File: src/rtl/dual_chamber_pacer_pkg.sv
// Shared encodings for the dual-chamber pacer: FSM states and pacing modes.
package pacer_pkg;

   typedef enum logic [2:0] {
      V_REFR  = 3'd0,
      A_WAIT  = 3'd1,
      A_PACE  = 3'd2,
      AV_WAIT = 3'd3,
      V_PACE  = 3'd4
   } pacer_state_e;

   localparam logic MODE_DDD = 1'b0;
   localparam logic MODE_VVI = 1'b1;

endpackage

File: src/rtl/dual_chamber_pacer_if.sv
// Signal bundle between the sense front-end / programming registers (master)
// and the pacer core (slave).
//
// There is no valid/ready handshake here. Every signal is clk-synchronous and
// single-cycle:
// - sa/sv are level samples taken each cycle.
// - a_sense_evt/v_sense_evt are one-cycle strobes, valid in the same cycle as
//   the accepted sense.
// - pa/pv stay high for the whole pulse.
// - Interval inputs may change at any time and are only used at a load.
interface dual_chamber_pacer_if #(
   parameter int TW = 8
);
   logic          mode;
   logic [TW-1:0] va_interval;
   logic [TW-1:0] av_interval;
   logic [TW-1:0] refr_interval;
   logic          sa;
   logic          sv;
   logic          pa;
   logic          pv;
   logic          a_sense_evt;
   logic          v_sense_evt;
   logic [2:0]    state_o;

   modport master (
      output mode, va_interval, av_interval, refr_interval, sa, sv,
      input  pa, pv, a_sense_evt, v_sense_evt, state_o
   );

   modport slave (
      input  mode, va_interval, av_interval, refr_interval, sa, sv,
      output pa, pv, a_sense_evt, v_sense_evt, state_o
   );
endinterface

File: src/rtl/dual_chamber_pacer_timer.sv
// Single down-counter shared by all pacer states.
// A load takes priority over counting. The count holds at zero, and expire
// is high while the count is zero.
module pacer_interval_timer #(
   parameter int TW = 8
) (
   input  logic          clk,
   input  logic          load,
   input  logic [TW-1:0] load_val,
   output logic          expire
);

   logic [TW-1:0] cnt_q;
   logic [TW-1:0] cnt_d;

   // Next count: load, else decrement, saturating at zero.
   always_comb begin
      cnt_d = cnt_q;
      if (load) begin
         cnt_d = load_val;
      end else if (cnt_q != '0) begin
         cnt_d = cnt_q - 1'b1;
      end
   end

   // Count register. The owner asserts load during reset.
   always_ff @(posedge clk) begin
      cnt_q <= cnt_d;
   end

   assign expire = (cnt_q == '0);

endmodule

File: src/rtl/dual_chamber_pacer.sv
// Programmable DDD/VVI pacing core.
// A five-state FSM sequences refractory, escape, AV delay and pace pulses.
// One shared interval timer is reloaded with (interval - 1) on every state
// entry.
module dual_chamber_pacer
   import pacer_pkg::*;
#(
   parameter int TW = 8,
   parameter int PW = 2
) (
   input logic                clk,
   input logic                rst,
   dual_chamber_pacer_if.slave bus
);

   localparam logic [TW-1:0] PW_LOAD = TW'(PW - 1);

   pacer_state_e  state_q;
   pacer_state_e  state_d;
   logic          load;
   logic [TW-1:0] load_val;
   logic          expire;

   // An interval of 0 behaves as 1, so its load value is 0.
   function automatic logic [TW-1:0] load_of(input logic [TW-1:0] iv);
      return (iv == '0) ? '0 : iv - 1'b1;
   endfunction

   pacer_interval_timer #(.TW(TW)) u_timer (
      .clk      (clk),
      .load     (load),
      .load_val (load_val),
      .expire   (expire)
   );

   // State register.
   always_ff @(posedge clk) begin
      if (rst) begin
         state_q <= V_REFR;
      end else begin
         state_q <= state_d;
      end
   end

   // Next state and timer reload.
   // A sense is tested before expire, so a coincident sense suppresses the
   // pace pulse.
   always_comb begin
      state_d  = state_q;
      load     = 1'b0;
      load_val = load_of(bus.refr_interval);
      if (rst) begin
         state_d  = V_REFR;
         load     = 1'b1;
         load_val = load_of(bus.refr_interval);
      end else begin
         case (state_q)
            V_REFR: begin
               if (expire) begin
                  load     = 1'b1;
                  load_val = load_of(bus.va_interval);
                  state_d  = (bus.mode == MODE_VVI) ? AV_WAIT : A_WAIT;
               end
            end
            A_WAIT: begin
               if (bus.sa) begin
                  state_d  = AV_WAIT;
                  load     = 1'b1;
                  load_val = load_of(bus.av_interval);
               end else if (expire) begin
                  state_d  = A_PACE;
                  load     = 1'b1;
                  load_val = PW_LOAD;
               end
            end
            A_PACE: begin
               if (expire) begin
                  state_d  = AV_WAIT;
                  load     = 1'b1;
                  load_val = load_of(bus.av_interval);
               end
            end
            AV_WAIT: begin
               if (bus.sv) begin
                  state_d  = V_REFR;
                  load     = 1'b1;
                  load_val = load_of(bus.refr_interval);
               end else if (expire) begin
                  state_d  = V_PACE;
                  load     = 1'b1;
                  load_val = PW_LOAD;
               end
            end
            V_PACE: begin
               if (expire) begin
                  state_d  = V_REFR;
                  load     = 1'b1;
                  load_val = load_of(bus.refr_interval);
               end
            end
            default: begin
               state_d  = V_REFR;
               load     = 1'b1;
               load_val = load_of(bus.refr_interval);
            end
         endcase
      end
   end

   // Outputs decoded from the current state and the live sense inputs.
   always_comb begin
      bus.pa          = (state_q == A_PACE);
      bus.pv          = (state_q == V_PACE);
      bus.a_sense_evt = bus.sa & (state_q == A_WAIT);
      bus.v_sense_evt = bus.sv & (state_q == AV_WAIT);
      bus.state_o     = state_q;
   end

endmodule
File: src/flat_wrapper.sv
// flat-port wrapper written by rule: the top's interface ports become plain ports
module dual_chamber_pacer_flat import pacer_pkg::*;
#(
   parameter int TW = 8,
   parameter int PW = 2
)
  (clk, rst, bus_mode, bus_va_interval, bus_av_interval, bus_refr_interval, bus_sa, bus_sv, bus_pa, bus_pv, bus_a_sense_evt, bus_v_sense_evt, bus_state_o);
  dual_chamber_pacer_if #(.TW(TW)) bus_i ();
  input logic clk;
  input logic rst;
  input wire logic [$bits(bus_i.mode)-1:0] bus_mode;
  input wire logic [$bits(bus_i.va_interval)-1:0] bus_va_interval;
  input wire logic [$bits(bus_i.av_interval)-1:0] bus_av_interval;
  input wire logic [$bits(bus_i.refr_interval)-1:0] bus_refr_interval;
  input wire logic [$bits(bus_i.sa)-1:0] bus_sa;
  input wire logic [$bits(bus_i.sv)-1:0] bus_sv;
  output wire logic [$bits(bus_i.pa)-1:0] bus_pa;
  output wire logic [$bits(bus_i.pv)-1:0] bus_pv;
  output wire logic [$bits(bus_i.a_sense_evt)-1:0] bus_a_sense_evt;
  output wire logic [$bits(bus_i.v_sense_evt)-1:0] bus_v_sense_evt;
  output wire logic [$bits(bus_i.state_o)-1:0] bus_state_o;
  assign bus_i.mode = bus_mode;
  assign bus_i.va_interval = bus_va_interval;
  assign bus_i.av_interval = bus_av_interval;
  assign bus_i.refr_interval = bus_refr_interval;
  assign bus_i.sa = bus_sa;
  assign bus_i.sv = bus_sv;
  assign bus_pa = bus_i.pa;
  assign bus_pv = bus_i.pv;
  assign bus_a_sense_evt = bus_i.a_sense_evt;
  assign bus_v_sense_evt = bus_i.v_sense_evt;
  assign bus_state_o = bus_i.state_o;
  dual_chamber_pacer #(.TW(TW), .PW(PW)) u_core (.clk(clk), .rst(rst), .bus(bus_i));
endmodule
File: config.mk
export PLATFORM = asap7
export DESIGN_NAME = dual_chamber_pacer_flat
export DESIGN_NICKNAME = d
export VERILOG_FILES = /design/src/rtl/dual_chamber_pacer_pkg.sv /design/src/rtl/dual_chamber_pacer_if.sv /design/src/rtl/dual_chamber_pacer_timer.sv /design/src/rtl/dual_chamber_pacer.sv /design/src/flat_wrapper.sv
export SDC_FILE = /design/constraint.sdc
export NUM_CORES = 1
export LEC_CHECK = 0
export ABC_CLOCK_PERIOD_IN_PS = 216
export BUFFER_PORTS_ARGS = -buffer_cell BUFx2_ASAP7_75t_R
export CORE_MARGIN = 1
export CORE_UTILIZATION = 40
export CORNER = BC
export DETAILED_ROUTE_END_ITERATION = 7
export PLACE_DENSITY = 0.62
export RECOVER_POWER = 50
export SLEW_MARGIN = 25
export SYNTH_ARGS = -nofsm -noshare
export SYNTH_HDL_FRONTEND = slang
export SYNTH_SLANG_ARGS = --single-unit
export TNS_END_PERCENT = 5
File: constraint.sdc
# times in ps, capacitances in fF
create_clock -name clk -period 216 [get_ports clk]
set_input_delay 21.6 -clock clk [delete_from_list [all_inputs] [get_ports clk]]
set_output_delay 21.6 -clock clk [all_outputs]
set_load 5 [all_outputs]
* Yosys cells after proc, flatten, opt, wreduce, memory -nomap -nowiden
Index checks and enable logic that the tools add are counted.
** Word-level totals
- Memories :: 0
- Input bits :: 29
- RAM bits :: 0
- Memory bits (read-only) :: 0
- Logic and storage cells :: 52
- Output and inout port bits :: 7
- Latch bits :: 0
- Flip-flop bits (word level) :: 11
** Operators by class
- Add/subtract/negate cells :: 4
- Div/mod/pow operators :: 0
- Bitwise gates (word level) :: 2
- $lt $le $gt $ge :: 0
- Equality and inequality tests :: 9
- Mux-type cells :: 26
- Shift operators :: 0
- Reductions and logical operators :: 9
- $mul :: 0
** Operator list (number)
- $mux 8 :: 11
- $logic_not 8->1 :: 4
- $pmux 8 s4 :: 1
- $sub 8x1->8 const B :: 4
- $mux 3 :: 7
- $pmux 3 s5 :: 1
- $reduce_bool 8->1 :: 1
- $eq 3x2->1 const B :: 2
- $ne 2x1->1 const B :: 3
- $ne 3x2->1 const B :: 2
- $reduce_and 5->1 :: 1
- $mux 1 :: 4
- $eq 3x1->1 const B :: 1
- $eq 3x3->1 const B :: 1
- $logic_not 3->1 :: 1
- $pmux 1 s3 :: 1
- $reduce_or 3->1 :: 1
- $and 1x1->1 :: 2
- $mux 2 :: 1
- $reduce_bool 2->1 :: 1

* Logic depth before layout (Yosys ltp)
Gate-level depths: netlist (run 1).
- Depth in word-level cells :: 7
- Mapped depth :: 7
- Mapped depth without buffers :: 5

* Cells and area by module
From an unflattened synthesis (run 1), not the netlist that was laid out.
** Second synthesis, totals
- Cells, all modules :: 163
- Area total of the unflattened synthesis :: 19.450 µm²
** By module, submodules not included
- dual_chamber_pacer :: cells each 120, area each 12.918 µm², seq. area each 0.875 µm², times used 1
- pacer_interval_timer :: cells each 43, area each 6.532 µm², seq. area each 2.333 µm², times used 1

* Worst setup path after synthesis (run 1)
Ideal clock, no wire load.
- Path type :: register to register
- From :: reg u_core.u_timer.cnt_q[0]
- To :: reg u_core.u_timer.cnt_q[0]
- Period minus slack after synthesis :: 204.2 ps
- Data arrival time :: 189.0 ps
- Setup slack :: 11.8 ps
- Required time :: 200.8 ps
- Buffers on the path :: 1
- Library setup time :: 15.2 ps
- Cell stages (with the launch flop) :: 7
- Cells stage by stage :: DFFHQNx1 > AND4x2 > AND2x2 > AOI211x1 > BUFx2 > NAND2x1 > AO31x2
** On the way
- Cells in the longest elaborated chain, start to end :: 6
- Elaborated cells between the ends (all ways) :: 18
- Those cells by class :: 1 x add/sub; 14 x mux; 3 x reduce/logical
** Ends and longest elaborated chain
- start: declaration :: line dual_chamber_pacer_timer.sv:13 : logic [TW-1:0] cnt_q;
- start signal: assignment :: line dual_chamber_pacer_timer.sv:28 : cnt_q <= cnt_d;
- $logic_not 8->1 :: line dual_chamber_pacer_timer.sv:31 : assign expire = (cnt_q == '0);
- $mux 8 / $mux 1 (equally long branches)
- $mux 8, or another cell as far along :: line dual_chamber_pacer.sv:66 : if (bus.sa) begin
- $pmux 8 s4 / $pmux 1 s3 (equally long branches) :: line dual_chamber_pacer.sv:57 : case (state_q)
- $mux 8 / $mux 1 (equally long branches) :: line dual_chamber_pacer.sv:52 : if (rst) begin
- $mux 8 (*) :: line dual_chamber_pacer_timer.sv:19 : if (load) begin
- net u_core.u_timer.cnt_d[0] :: line dual_chamber_pacer_timer.sv:14 : logic [TW-1:0] cnt_d;
Mark *: on every way through the listed nets, which the timed path passes. The rest lies on a longest branch. The select of a mux whose other input is x is not followed.
A chain may end at the register's enable or synchronous reset.

* Worst setup path in the final report (run 1)
- From :: reg u_core.state_q[1], in the netlist u_core.bus.state_o[1]
- To :: reg u_core.u_timer.cnt_q[4]
** On the way
- Cells in the longest elaborated chain, start to end :: 5
- Elaborated cells between the ends (all ways) :: 12
- Those cells by class :: 4 x eq/ne; 5 x mux; 3 x reduce/logical
** Ends and longest elaborated chain
- start: declaration :: line dual_chamber_pacer.sv:18 : pacer_state_e state_q;
- start signal: assignment :: line dual_chamber_pacer.sv:41 : state_q <= state_d;
- $eq 3x2->1, or another cell as far along :: line dual_chamber_pacer.sv:57
- $reduce_or 3->1 (no line)
- $pmux 1 s3 :: line dual_chamber_pacer.sv:57
- $mux 1 :: line dual_chamber_pacer.sv:52
- $mux 8 (*) :: line dual_chamber_pacer_timer.sv:19
- net u_core.u_timer.cnt_d[4] :: line dual_chamber_pacer_timer.sv:14
Mark *: on every way through the listed nets, which the timed path passes. The rest lies on a longest branch.

==> results by group, run 1 <==
Synth
  – Synthesized flop and latch total: 11
  – Syn_nets: 181
  – Avg Cell Area, Syn: 0.128 um2
  – Synthesis Warnings: 1
  – Post-synthesis sequential area ratio: 16.5%
  – Syn Inst Count: 152
  – Distinct cells, synth: 37
  – Post-Syn Area: 19.5 um2

Power and ir drop
  – Pwr Density: 10600 mW/mm2
  – Pleak: 16.0 nW
  – Peak supply drop: 2350 uV

Layout
  – Final Instance Area: 24.1 um2
  – Filler cell count: 253
  – Layout Nets: 227
  – Share of cells above drive strength 1: 57.4%
  – Sequential Area: 3.21 um2
  – Number of diodes: 0
  – P&R area growth vs syn: 23.6%
  – Multi-input gate area: 15.0 um2

Place
  – Gpl congestion: 0.488
  – Post-Place Setup Slack: 15.7 ps
  – Post-DP HPWL: 379 um
  – Placed cell areas: 23.8 um2
  – Port buffer count: 35

Drt
  – Drt wl/cell: 1.80 um
  – DR vias: 1715
  – Post-DRT Antenna Nets: 0
  – Residual DRC count: 0
  – Iter 0 DRT Violations: 41
  – DRT Pass-1 Iters: 3
  – Vias/cell: 6.94
  – Final WL: 445 um

Floorplan
  – Initial Utilization: 41.7%
  – IO Pins: 36
  – Die width: 8.98 um
  – Die Ht: 8.98 um
  – Die area: 80.6 um2
  – Core Region: 46.7 um2
  – Cell Rows: 25

Critical path
  – Cells along the critical path: INVx1 > AOI211x1 > BUFx3 > AO222x2 > OA22x2
  – Crit-path slowest cell: DFFHQNx1
  – Setup CP Type: register to register
  – CP required: 245 ps
  – R2r endpoint: u_core.u_timer.cnt_q[4]$_DFF_P_
  – Crit-path max cell delay: 56 ps
  – Crit. End Element: register
  – Startpoint types: register
  – Crit path DAT: 226 ps
  – Reg2reg start: u_core.bus.state_o[1]$_SDFFE_PP0P_
  – Cells on worst reg2reg path: 5
  – Worst R2R Setup Slack: 19 ps
  – Crit-path max FO: 8

Timing
  – Hold Fails Final Rpt: 0
  – Clock Skew: 2.48 ps
  – Slew Viols, Final: 0
  – Unrepaired setup endpoints after global routing: no
  – Final hold slack: 5.27 ps
  – Minimum clock period after layout: 197 ps
  – Total negative slack: 0 ps
  – F_max: 5070 MHz
  – Tightest Pin Transition: 58.4 ps
  – Slew HR: 81.8%
  – Final WS setup: 18.7 ps
  – Tcrit/Tclk final: 91.3%
  – Setup violators final: 0

Min path
  – Hold Crit Start: bus_mode
  – Hold WC Path Type: input port to register
  – Hold worst-path end: u_core.bus.state_o[1]$_SDFFE_PP0P_
  – Worst Hold Depth: 3

CTS
  – Post-CTS sizing: 0
  – CTS max path bufs: 2
  – Total CTS buffers: 3
  – Worst-Skew Late Latency: 31 ps
  – H-Tree Level Count: 1
  – Clk root buf: BUFx2
  – Clock sink total: 11
  – Worst-path clk slew: 18 ps
  – CTS tree: built

GRT
  – Global route total overflow: 0
  – First-pass GRT wire length: 714 um
  – Largest net degree at the start of global routing: 9
  – GRT Overall Usage: 7.00%
  – Vias in the first global route: 1743

Run status
  – Outcome: completed

Job
  – Maxcap violations: 0
## worst max path at each step
| stage | cells after the start | endpoint | slack, ps | startpoint |
|---|---|---|---|---|
| finish | 5 | u_core.u_timer.cnt_q[4]$_DFF_P_ | 19 | u_core.bus.state_o[1]$_SDFFE_PP0P_ |
| global route | 5 | u_core.u_timer.cnt_q[3]$_DFF_P_ | 12 | u_core.bus.state_o[1]$_SDFFE_PP0P_ |
| CTS | 6 | u_core.u_timer.cnt_q[3]$_DFF_P_ | 20 | u_core.u_timer.cnt_q[4]$_DFF_P_ |
| detailed placement | 6 | u_core.u_timer.cnt_q[3]$_DFF_P_ | 16 | bus_av_interval[3] |
| global placement | 6 | u_core.u_timer.cnt_q[2]$_DFF_P_ | 17 | u_core.u_timer.cnt_q[4]$_DFF_P_ |
| floorplan | 6 | u_core.u_timer.cnt_q[0]$_DFF_P_ | 12 | u_core.u_timer.cnt_q[0]$_DFF_P_ |
## worst max-delay path: cells and delay by family, from the launching register on
kind,cells,cell delay (ps)
DFF,1,56
buffers and inverters,2,57
AOI/OAI and AO/OA,3,80
## layout make-up
cell class	instances	area share [%]
Clock buffer	4	1.21
Inverter	11	2.06
Multi-Input combinational cell	124	62.5
Tap cell	50	6.06
Timing Repair Buffer	47	14.8
Sequential cell	11	13.3
## flip-flops by register name (all words and copies together), names as in the netlist
register,count
u_core.bus.state_o,3
u_core.u_timer.cnt_q,8
## power breakdown
group | total, W | internal [W] | switching (W)
clock | 0.0000538 | 0.0000246 | 0.0000292
sequential | 0.0000985 | 0.0000899 | 0.00000863
combinational | 0.000103 | 0.0000630 | 0.0000398
total | 0.000255 | 0.000178 | 0.0000776
## cells by family (layout without fill, tap and decap cells)
family	count (synthesis)	after routing	synth area share, %
XOR/XNOR	17	17	14.0
buffers and inverters	17	62	6.14
AND/OR/NAND/NOR	62	62	30.6
AO/OA/AOI/OAI	45	45	32.8
flip-flops	11	11	16.5
## routing by layer
metal	routed length (um)	GRT usage [%]	up-vias
M3	224	14.7	84
M5	31	3.08	0
M7	0	0	-
M6	0	0	0
M1	-	-	681
M4	29	2.31	30
M2	160	13.8	920
## through the flow
step                instances  total power [W]  utilization [%]
finish                    247         0.000255             51.6
global route              247         0.000261             51.6
CTS                       247         0.000256             51.7
detailed placement        242         0.000204             50.9
global placement          242         0.000202             50.9
floorplan                 152         0.000172                -
## repair_timing
action / in CTS / in global routing
hold buffers: 1 / 0
setup buffers: 0 / 0
endpoints found under the setup margin: 0 / 0
endpoints found under the hold margin: 1 / 0
## layout by cell type, fill, tap and decap left out, drive strengths merged
cell / n
INV: 11
AO222: 5
OA21: 3
OR3: 10
OR4: 7
AOI211: 2
AO32: 2
OR2: 3
OA211: 5
AND3: 11
NAND2: 10
AO211: 1
AOI21: 3
AND5: 1
DFFHQN: 11
BUF: 51
AO31: 3
OA31: 1
NOR2: 1
AO221: 1
OAI21: 7
AND4: 6
OA33: 1
AO21: 3
OR5: 4
XNOR2: 17
AO33: 1
AND2: 9
AOI22: 1
OA22: 6
## Yosys cell counts
| cell type | n | area (um2) |
|---|---|---|
| INVx1 | 8 | 0.350 |
| OA211x2 | 5 | 0.583 |
| OR3x4 | 1 | 0.131 |
| NOR2x1 | 1 | 0.0875 |
| AO221x1 | 1 | 0.146 |
| AND5x1 | 1 | 0.117 |
| OR2x4 | 2 | 0.233 |
| INVx2 | 3 | 0.175 |
| AND4x1 | 2 | 0.204 |
| BUFx2 | 2 | 0.146 |
| OA21x2 | 3 | 0.306 |
| XNOR2x2 | 17 | 2.73 |
| AND4x2 | 4 | 0.467 |
| AO21x1 | 3 | 0.262 |
| AND3x1 | 11 | 0.962 |
| AOI22x1 | 1 | 0.146 |
| OA31x2 | 1 | 0.219 |
| OA33x2 | 1 | 0.146 |
| NAND2x1 | 10 | 0.875 |
| AO31x2 | 3 | 0.700 |
| OAI21x1 | 7 | 0.816 |
| AOI21x1 | 3 | 0.350 |
| OR5x1 | 4 | 0.467 |
| DFFHQNx1 | 11 | 3.21 |
| AOI211x1 | 2 | 0.350 |
| AND2x2 | 9 | 0.787 |
| BUFx6f | 3 | 0.437 |
| OR3x1 | 7 | 0.612 |
| OA22x2 | 6 | 0.875 |
| AO32x1 | 2 | 0.233 |
| OR4x1 | 7 | 0.714 |
| AO222x2 | 5 | 0.875 |
| BUFx3 | 1 | 0.0875 |
| OR2x2 | 1 | 0.0875 |
| AO211x2 | 1 | 0.233 |
| AO33x2 | 1 | 0.146 |
| OR3x2 | 2 | 0.204 |
No activity file was read; power rests on OpenSTA's default activity.
==> inputs of run 2 (changes only) <==
Settings changed: SYNTH_HIERARCHICAL set to 1, SYNTH_MINIMUM_KEEP_SIZE set to 0.
==> results by group, run 2 <==
Run status
  – Outcome: completed

Job
  – Maxcap violations: 0

Floorplan
  – Die Ht: 8.97 um
  – Die area: 80.5 um2
  – IO Pins: 36
  – Die width: 8.97 um
  – Cell Rows: 25
  – Initial Utilization: 41.7%
  – Core Region: 46.7 um2

Synth
  – Post-synth top cells: 16 x INVx1, 11 x DFFHQNx1, 11 x NAND2x1, 11 x XNOR2x2, 10 x AO21x1
  – Post-Syn Area: 19.5 um2
  – Area fraction of the dominant cell type after synthesis: 16.5%
  – Post-synth top area cell: DFFHQNx1
  – Syn Inst Count: 163
  – Post-synthesis async set-or-reset flop share: 0%
  – Ys flop type: DFFHQNx1
  – Synthesized flop and latch total: 11
  – Post-synthesis sequential area ratio: 16.5%
  – Count leader, synth: INVx1
  – Synth area leaders: DFFHQNx1 16%, XNOR2x2 9.1%, NAND2x1 4.9%, AO21x1 4.5%, AO222x2 4.5%
  – Syn_nets: 192
  – Synthesis Warnings: 34
  – Avg Cell Area, Syn: 0.119 um2
  – Distinct cells, synth: 36

Timing
  – Slew HR: 87.3%
  – Tightest Pin Transition: 40.8 ps
  – Slew Viols, Final: 0
  – F_max: 4730 MHz
  – Minimum clock period after layout: 211 ps
  – Clock Skew: 1.94 ps
  – Unrepaired setup endpoints after global routing: no
  – Setup violators final: 0
  – Tcrit/Tclk final: 97.9%
  – Final hold slack: 11.8 ps
  – Total negative slack: 0 ps
  – Hold Fails Final Rpt: 0

Layout
  – Commonest cells after routing, fill and taps aside: 43 x BUFx2, 18 x BUFx3, 13 x INVx1, 11 x XNOR2x2
  – Top reg by flops: u_core/u_timer/cnt_q
  – Number of flip-flops under the largest register name: 8
  – Layout Nets: 249
  – Most common cell after layout, fill and taps aside: BUFx2
  – Final Instance Area: 25.3 um2
  – P&R area growth vs syn: 30.3%
  – Number of diodes: 0
  – Final Util: 54.3%
  – Share of cells above drive strength 1: 53.9%
  – Layout Cells excl Fill: 269

GRT
  – Vias in the first global route: 1752
  – Top Usage Layer GRT: M2
  – Global route total overflow: 0
  – M4 global-route usage: 2.05%
  – Grt M3 use: 15.4%
  – Largest net degree at the start of global routing: 16
  – M2 Usage GRT: 16.7%
  – First-pass GRT wire length: 776 um
  – GRT Overall Usage: 7.59%

Place
  – Post-DP HPWL: 393 um
  – Placed cell areas: 24.7 um2
  – Gpl congestion: 0.545
  – Port buffer count: 35
  – # placed instances: 261

Critical path
  – Cells on worst reg2reg path: 9
  – CP required: 242 ps
  – Setup CP Type: register to register
  – Crit-path max FO: 5
  – Crit. End Element: register
  – Crit path DAT: 237 ps
  – Worst R2R Setup Slack: 5 ps
  – Startpoint types: register

Power and ir drop
  – Clock power frac: 13.5%
  – Peak supply drop: 2360 uV
  – Pleak: 16.5 nW
  – Switch Pwr: 0.000131 W
  – Internal Power: 0.000243 W
  – Register share of total power: 31.5%
  – Combinational share of power: 55.0%
  – Pwr Density: 14700 mW/mm2
  – Switch share: 35.0%

Drt
  – Drt wl/cell: 1.72 um
  – DRT Pass-1 Iters: 3
  – Post-DRT Antenna Nets: 0
  – Vias/cell: 6.77
  – Final WL: 463 um
  – Residual DRC count: 0
  – DR vias: 1822
  – Iter 0 DRT Violations: 76

CTS
  – Clock sink total: 11
  – CTS tree: built
  – Total CTS buffers: 3
  – CTS max path bufs: 2
  – Worst-path clk slew: 16 ps
  – H-Tree Level Count: 1
  – Worst-Skew Late Latency: 30 ps
  – Clk root buf: BUFx2

Min path
  – Hold WC Path Type: input port to register
  – Worst Hold Depth: 3
run 2: cell count changes after synthesis, moves of 4 or more:
cell / previous run / this run
OA22x2: 6 / 1
AND5x1: 1 / 5
AND4x2: 4 / 0
AO21x1: 3 / 10
XNOR2x2: 17 / 11
NOR2x1: 1 / 5
INVx1: 8 / 16
AND3x1: 11 / 6
AO22x1: 0 / 5
OR2x2: 1 / 7
run 2: final timing paths:
| kind | end | start |
|---|---|---|
| max | u_core/u_timer/cnt_q[0]$_DFFE_PP_ | u_core/u_timer/cnt_q[6]$_DFFE_PP_ |
| max reg2reg | u_core/u_timer/cnt_q[0]$_DFFE_PP_ | u_core/u_timer/cnt_q[6]$_DFFE_PP_ |
| min reg2reg | u_core/u_timer/cnt_q[7]$_DFFE_PP_ | u_core/u_timer/cnt_q[7]$_DFFE_PP_ |
| min | u_core/bus.state_o[2]$_SDFFE_PP0P_ | rst |
run 2: per-layer routing:
metal  part of all wire, %  up-vias  wire length (um)
M1                       -      736                 -
M2                      36      933               168
M3                      50      129               230
M4                     9.5       24                44
M5                     4.1        0                19
M6                       0        0                 0
M7                       0        -                 0
run 2: stage by stage:
step	worst slack, ps	total power (W)
2_1_floorplan	-11.7	0.000263
3_3_place_gp	0.836	0.000311
3_5_place_dp	-1.20	0.000314
4_1_cts	1.61	0.000369
5_1_grt	1.82	0.000385
6_report	4.52	0.000374
run 2: kinds of logic (layout without fill, tap and decap cells):
kind of cell / Yosys count / in the layout / share of synthesized area, %
AOI/OAI and AO/OA: 51 / 51 / 33.5
and+or+nand+nor: 68 / 68 / 34.3
xor gates and xnor gates: 11 / 11 / 9.07
buffers and inverters: 22 / 78 / 6.67
DFF: 11 / 11 / 16.5
run 2: power by group through the flow:
stage / combinational, W / sequential, W / clock, W
global route: 0.000212 / 0.000118 / 0.0000541
finish: 0.000206 / 0.000118 / 0.0000505
global placement: 0.000188 / 0.000123 / 0
CTS: 0.000200 / 0.000118 / 0.0000510
detailed placement: 0.000191 / 0.000123 / 0
floorplan: 0.000133 / 0.000129 / 0
run 2: area by class of cell:
| type | count | area [um2] |
|---|---|---|
| Clock buffer | 4 | 0.292 |
| Fill cell | 272 | 21.3 |
| Inverter | 16 | 0.787 |
| Multi-Input combinational cell | 130 | 15.0 |
| Sequential cell | 11 | 3.22 |
| Tap cell | 50 | 1.46 |
| Timing Repair Buffer | 58 | 4.56 |
run 2: worst max-delay path, cell delays in order, from the launching register on:
cell,delay (ps)
DFFHQNx1,40
AND4x2,21
NAND2x2,12
INVx3,9
OR4x1,25
OA22x2,21
AND5x1,16
OR4x1,25
OA31x2,17
AO22x1,18
run 2: what timing repair did:
action | in CTS | in global routing
hold buffers | 1 | 0
setup buffers | 2 | 1
endpoints found under the setup margin | 1 | 1
resized for setup | 0 | 1
hold endpoints to repair | 1 | 0
==> inputs of run 3 (changes only) <==
Settings changed: RECOVER_POWER 50 to not set.
==> results by group, run 3 (synthesized netlist as in run 2, its figures left out) <==
Critical path
  – Crit path DAT: 237 ps
  – Crit. Startpoint: u_core/u_timer/cnt_q[6]$_DFFE_PP_
  – Crit-path max cell delay: 40 ps
  – Crit-path max FO: 5
  – CP required: 242 ps
  – Worst Path Buf+Inv: 1
  – Reg2reg start: u_core/u_timer/cnt_q[6]$_DFFE_PP_
  – Cell family with most CP delay: simple AND/OR/NAND/NOR gates
  – Crit. End Element: register
  – Startpoint types: register
  – Crit-path slowest cell: DFFHQNx1
  – Most common cell on crit path: OR4x1
  – Setup CP Type: register to register
  – Cells along the critical path: AND4x2 > NAND2x2 > INVx3 > OR4x1 > OA22x2 > AND5x1 > OR4x1 > OA31x2 > AO22x1

Place
  – # placed instances: 261
  – Placed cell areas: 24.7 um2
  – Port buffer count: 35
  – Post-Place Setup Slack: -1.20 ps
  – Gpl congestion: 0.545
  – Post-DP HPWL: 393 um

GRT
  – Global route total overflow: 0
  – Top Usage Layer GRT: M2
  – Largest net degree at the start of global routing: 16
  – GRT Overall Usage: 7.59%
  – M2 Usage GRT: 16.7%
  – First-pass GRT wire length: 776 um
  – M4 global-route usage: 2.05%
  – Vias in the first global route: 1752
  – Grt M3 use: 15.4%

Timing
  – Setup violators final: 0
  – Minimum clock period after layout: 211 ps
  – Unrepaired setup endpoints after global routing: no
  – Clock Skew: 1.89 ps
  – Hold Fails Final Rpt: 0
  – Tcrit/Tclk final: 97.9%
  – Total negative slack: 0 ps
  – Slew HR: 87.2%
  – Tightest Pin Transition: 40.9 ps
  – F_max: 4730 MHz
  – Final WS setup: 4.52 ps
  – Slew Viols, Final: 0

Power and ir drop
  – Total Power: 0.000374 W
  – Combinational share of power: 55.0%
  – Internal Power: 0.000243 W
  – Peak supply drop: 2360 uV
  – Switch share: 35.0%
  – Pwr Density: 14700 mW/mm2
  – Clock power frac: 13.5%
  – Switch Pwr: 0.000131 W
  – Pleak: 16.7 nW
  – Register share of total power: 31.5%

Drt
  – Post-DRT Antenna Nets: 0
  – DRT Pass-1 Iters: 3
  – Iter 0 DRT Violations: 76
  – Drt wl/cell: 1.72 um
  – M3 WL post-DR: 232 um
  – Routed M4 length: 43 um
  – WL M2: 169 um
  – Final WL: 464 um
  – DR vias: 1822
  – Vias/cell: 6.77
  – Residual DRC count: 0

CTS
  – Clk root buf: BUFx2
  – CTS tree: built
  – Total CTS buffers: 3
  – H-Tree Level Count: 1
  – Worst-path clk slew: 16 ps
  – Clock sink total: 11
  – Worst-Skew Late Latency: 30 ps
  – CTS max path bufs: 2

Floorplan
  – Die Ht: 8.97 um
  – Core Region: 46.7 um2
  – IO Pins: 36
  – Cell Rows: 25
  – Initial Utilization: 41.7%
  – Die area: 80.5 um2
  – Die width: 8.97 um

Job
  – Maxcap violations: 0

Layout
  – Final Instance Area: 25.4 um2
  – Number of diodes: 0
  – Number of flip-flops under the largest register name: 8
  – Share of cells above drive strength 1: 53.9%
  – Layout Nets: 249
  – Most common cell after layout, fill and taps aside: BUFx2
  – P&R area growth vs syn: 30.5%
  – Top reg by flops: u_core/u_timer/cnt_q
  – Layout Cells excl Fill: 269
  – Commonest cells after routing, fill and taps aside: 40 x BUFx2, 21 x BUFx3, 13 x INVx1, 11 x XNOR2x2

Min path
  – Hold Crit Start: rst
  – Hold WC Path Type: input port to register

Run status
  – Outcome: completed
run 3: cell types whose count changed in the layout (fill, tap and decap cells not counted):
cell   previous run  this run
BUFx3            18        21
BUFx2            43        40
run 3: repair_timing:
item | in CTS | in global routing
resized for setup | 0 | 1
setup endpoints to repair | 1 | 1
endpoints found under the hold margin | 1 | 0
setup buffers | 2 | 1
hold buffers | 1 | 0
run 3: metrics by stage:
step	hold WS, ps	utilization, %
global route	10.8	54.4
CTS	10.8	54.2
global placement	32.2	53.0
floorplan	16.3	-
finish	11.8	54.4
detailed placement	33.0	53.0
run 3: worst paths after layout:
kind,slack (ps),cells past startpoint,to
hold / removal,12,3,u_core/bus.state_o[2]$_SDFFE_PP0P_
setup / recovery,5,9,u_core/u_timer/cnt_q[0]$_DFFE_PP_
setup reg to reg,5,9,u_core/u_timer/cnt_q[0]$_DFFE_PP_
hold reg to reg,62,3,u_core/u_timer/cnt_q[7]$_DFFE_PP_
run 3: layer usage:
| metal | vias up | share of wire, % |
|---|---|---|
| M7 | - | 0 |
| M6 | 0 | 0 |
| M5 | 0 | 4.1 |
| M4 | 26 | 9.3 |
| M3 | 125 | 50 |
| M2 | 935 | 36 |
| M1 | 736 | - |
run 3: worst min-delay path, delay by kind of cell:
family	cells	cell delay, ps
buffers and inverters	2	25
AO/OA/AOI/OAI	1	7
run 3: final cells by class:
cell class	instances	area, um2
inverter	16	0.787
timing repair buffer	58	4.61
sequential	11	3.22
tap	50	1.46
clock buffer	4	0.292
multi-input combinational	130	15.0
fill	270	21.3
run 3: power by group through the flow:
stage | sequential (W) | combinational [W] | clock [W]
after floorplan | 0.000129 | 0.000133 | 0
after global placement | 0.000123 | 0.000188 | 0
after detailed placement | 0.000123 | 0.000191 | 0
after CTS | 0.000118 | 0.000200 | 0.0000510
after global routing | 0.000118 | 0.000213 | 0.0000541
final | 0.000118 | 0.000206 | 0.0000506
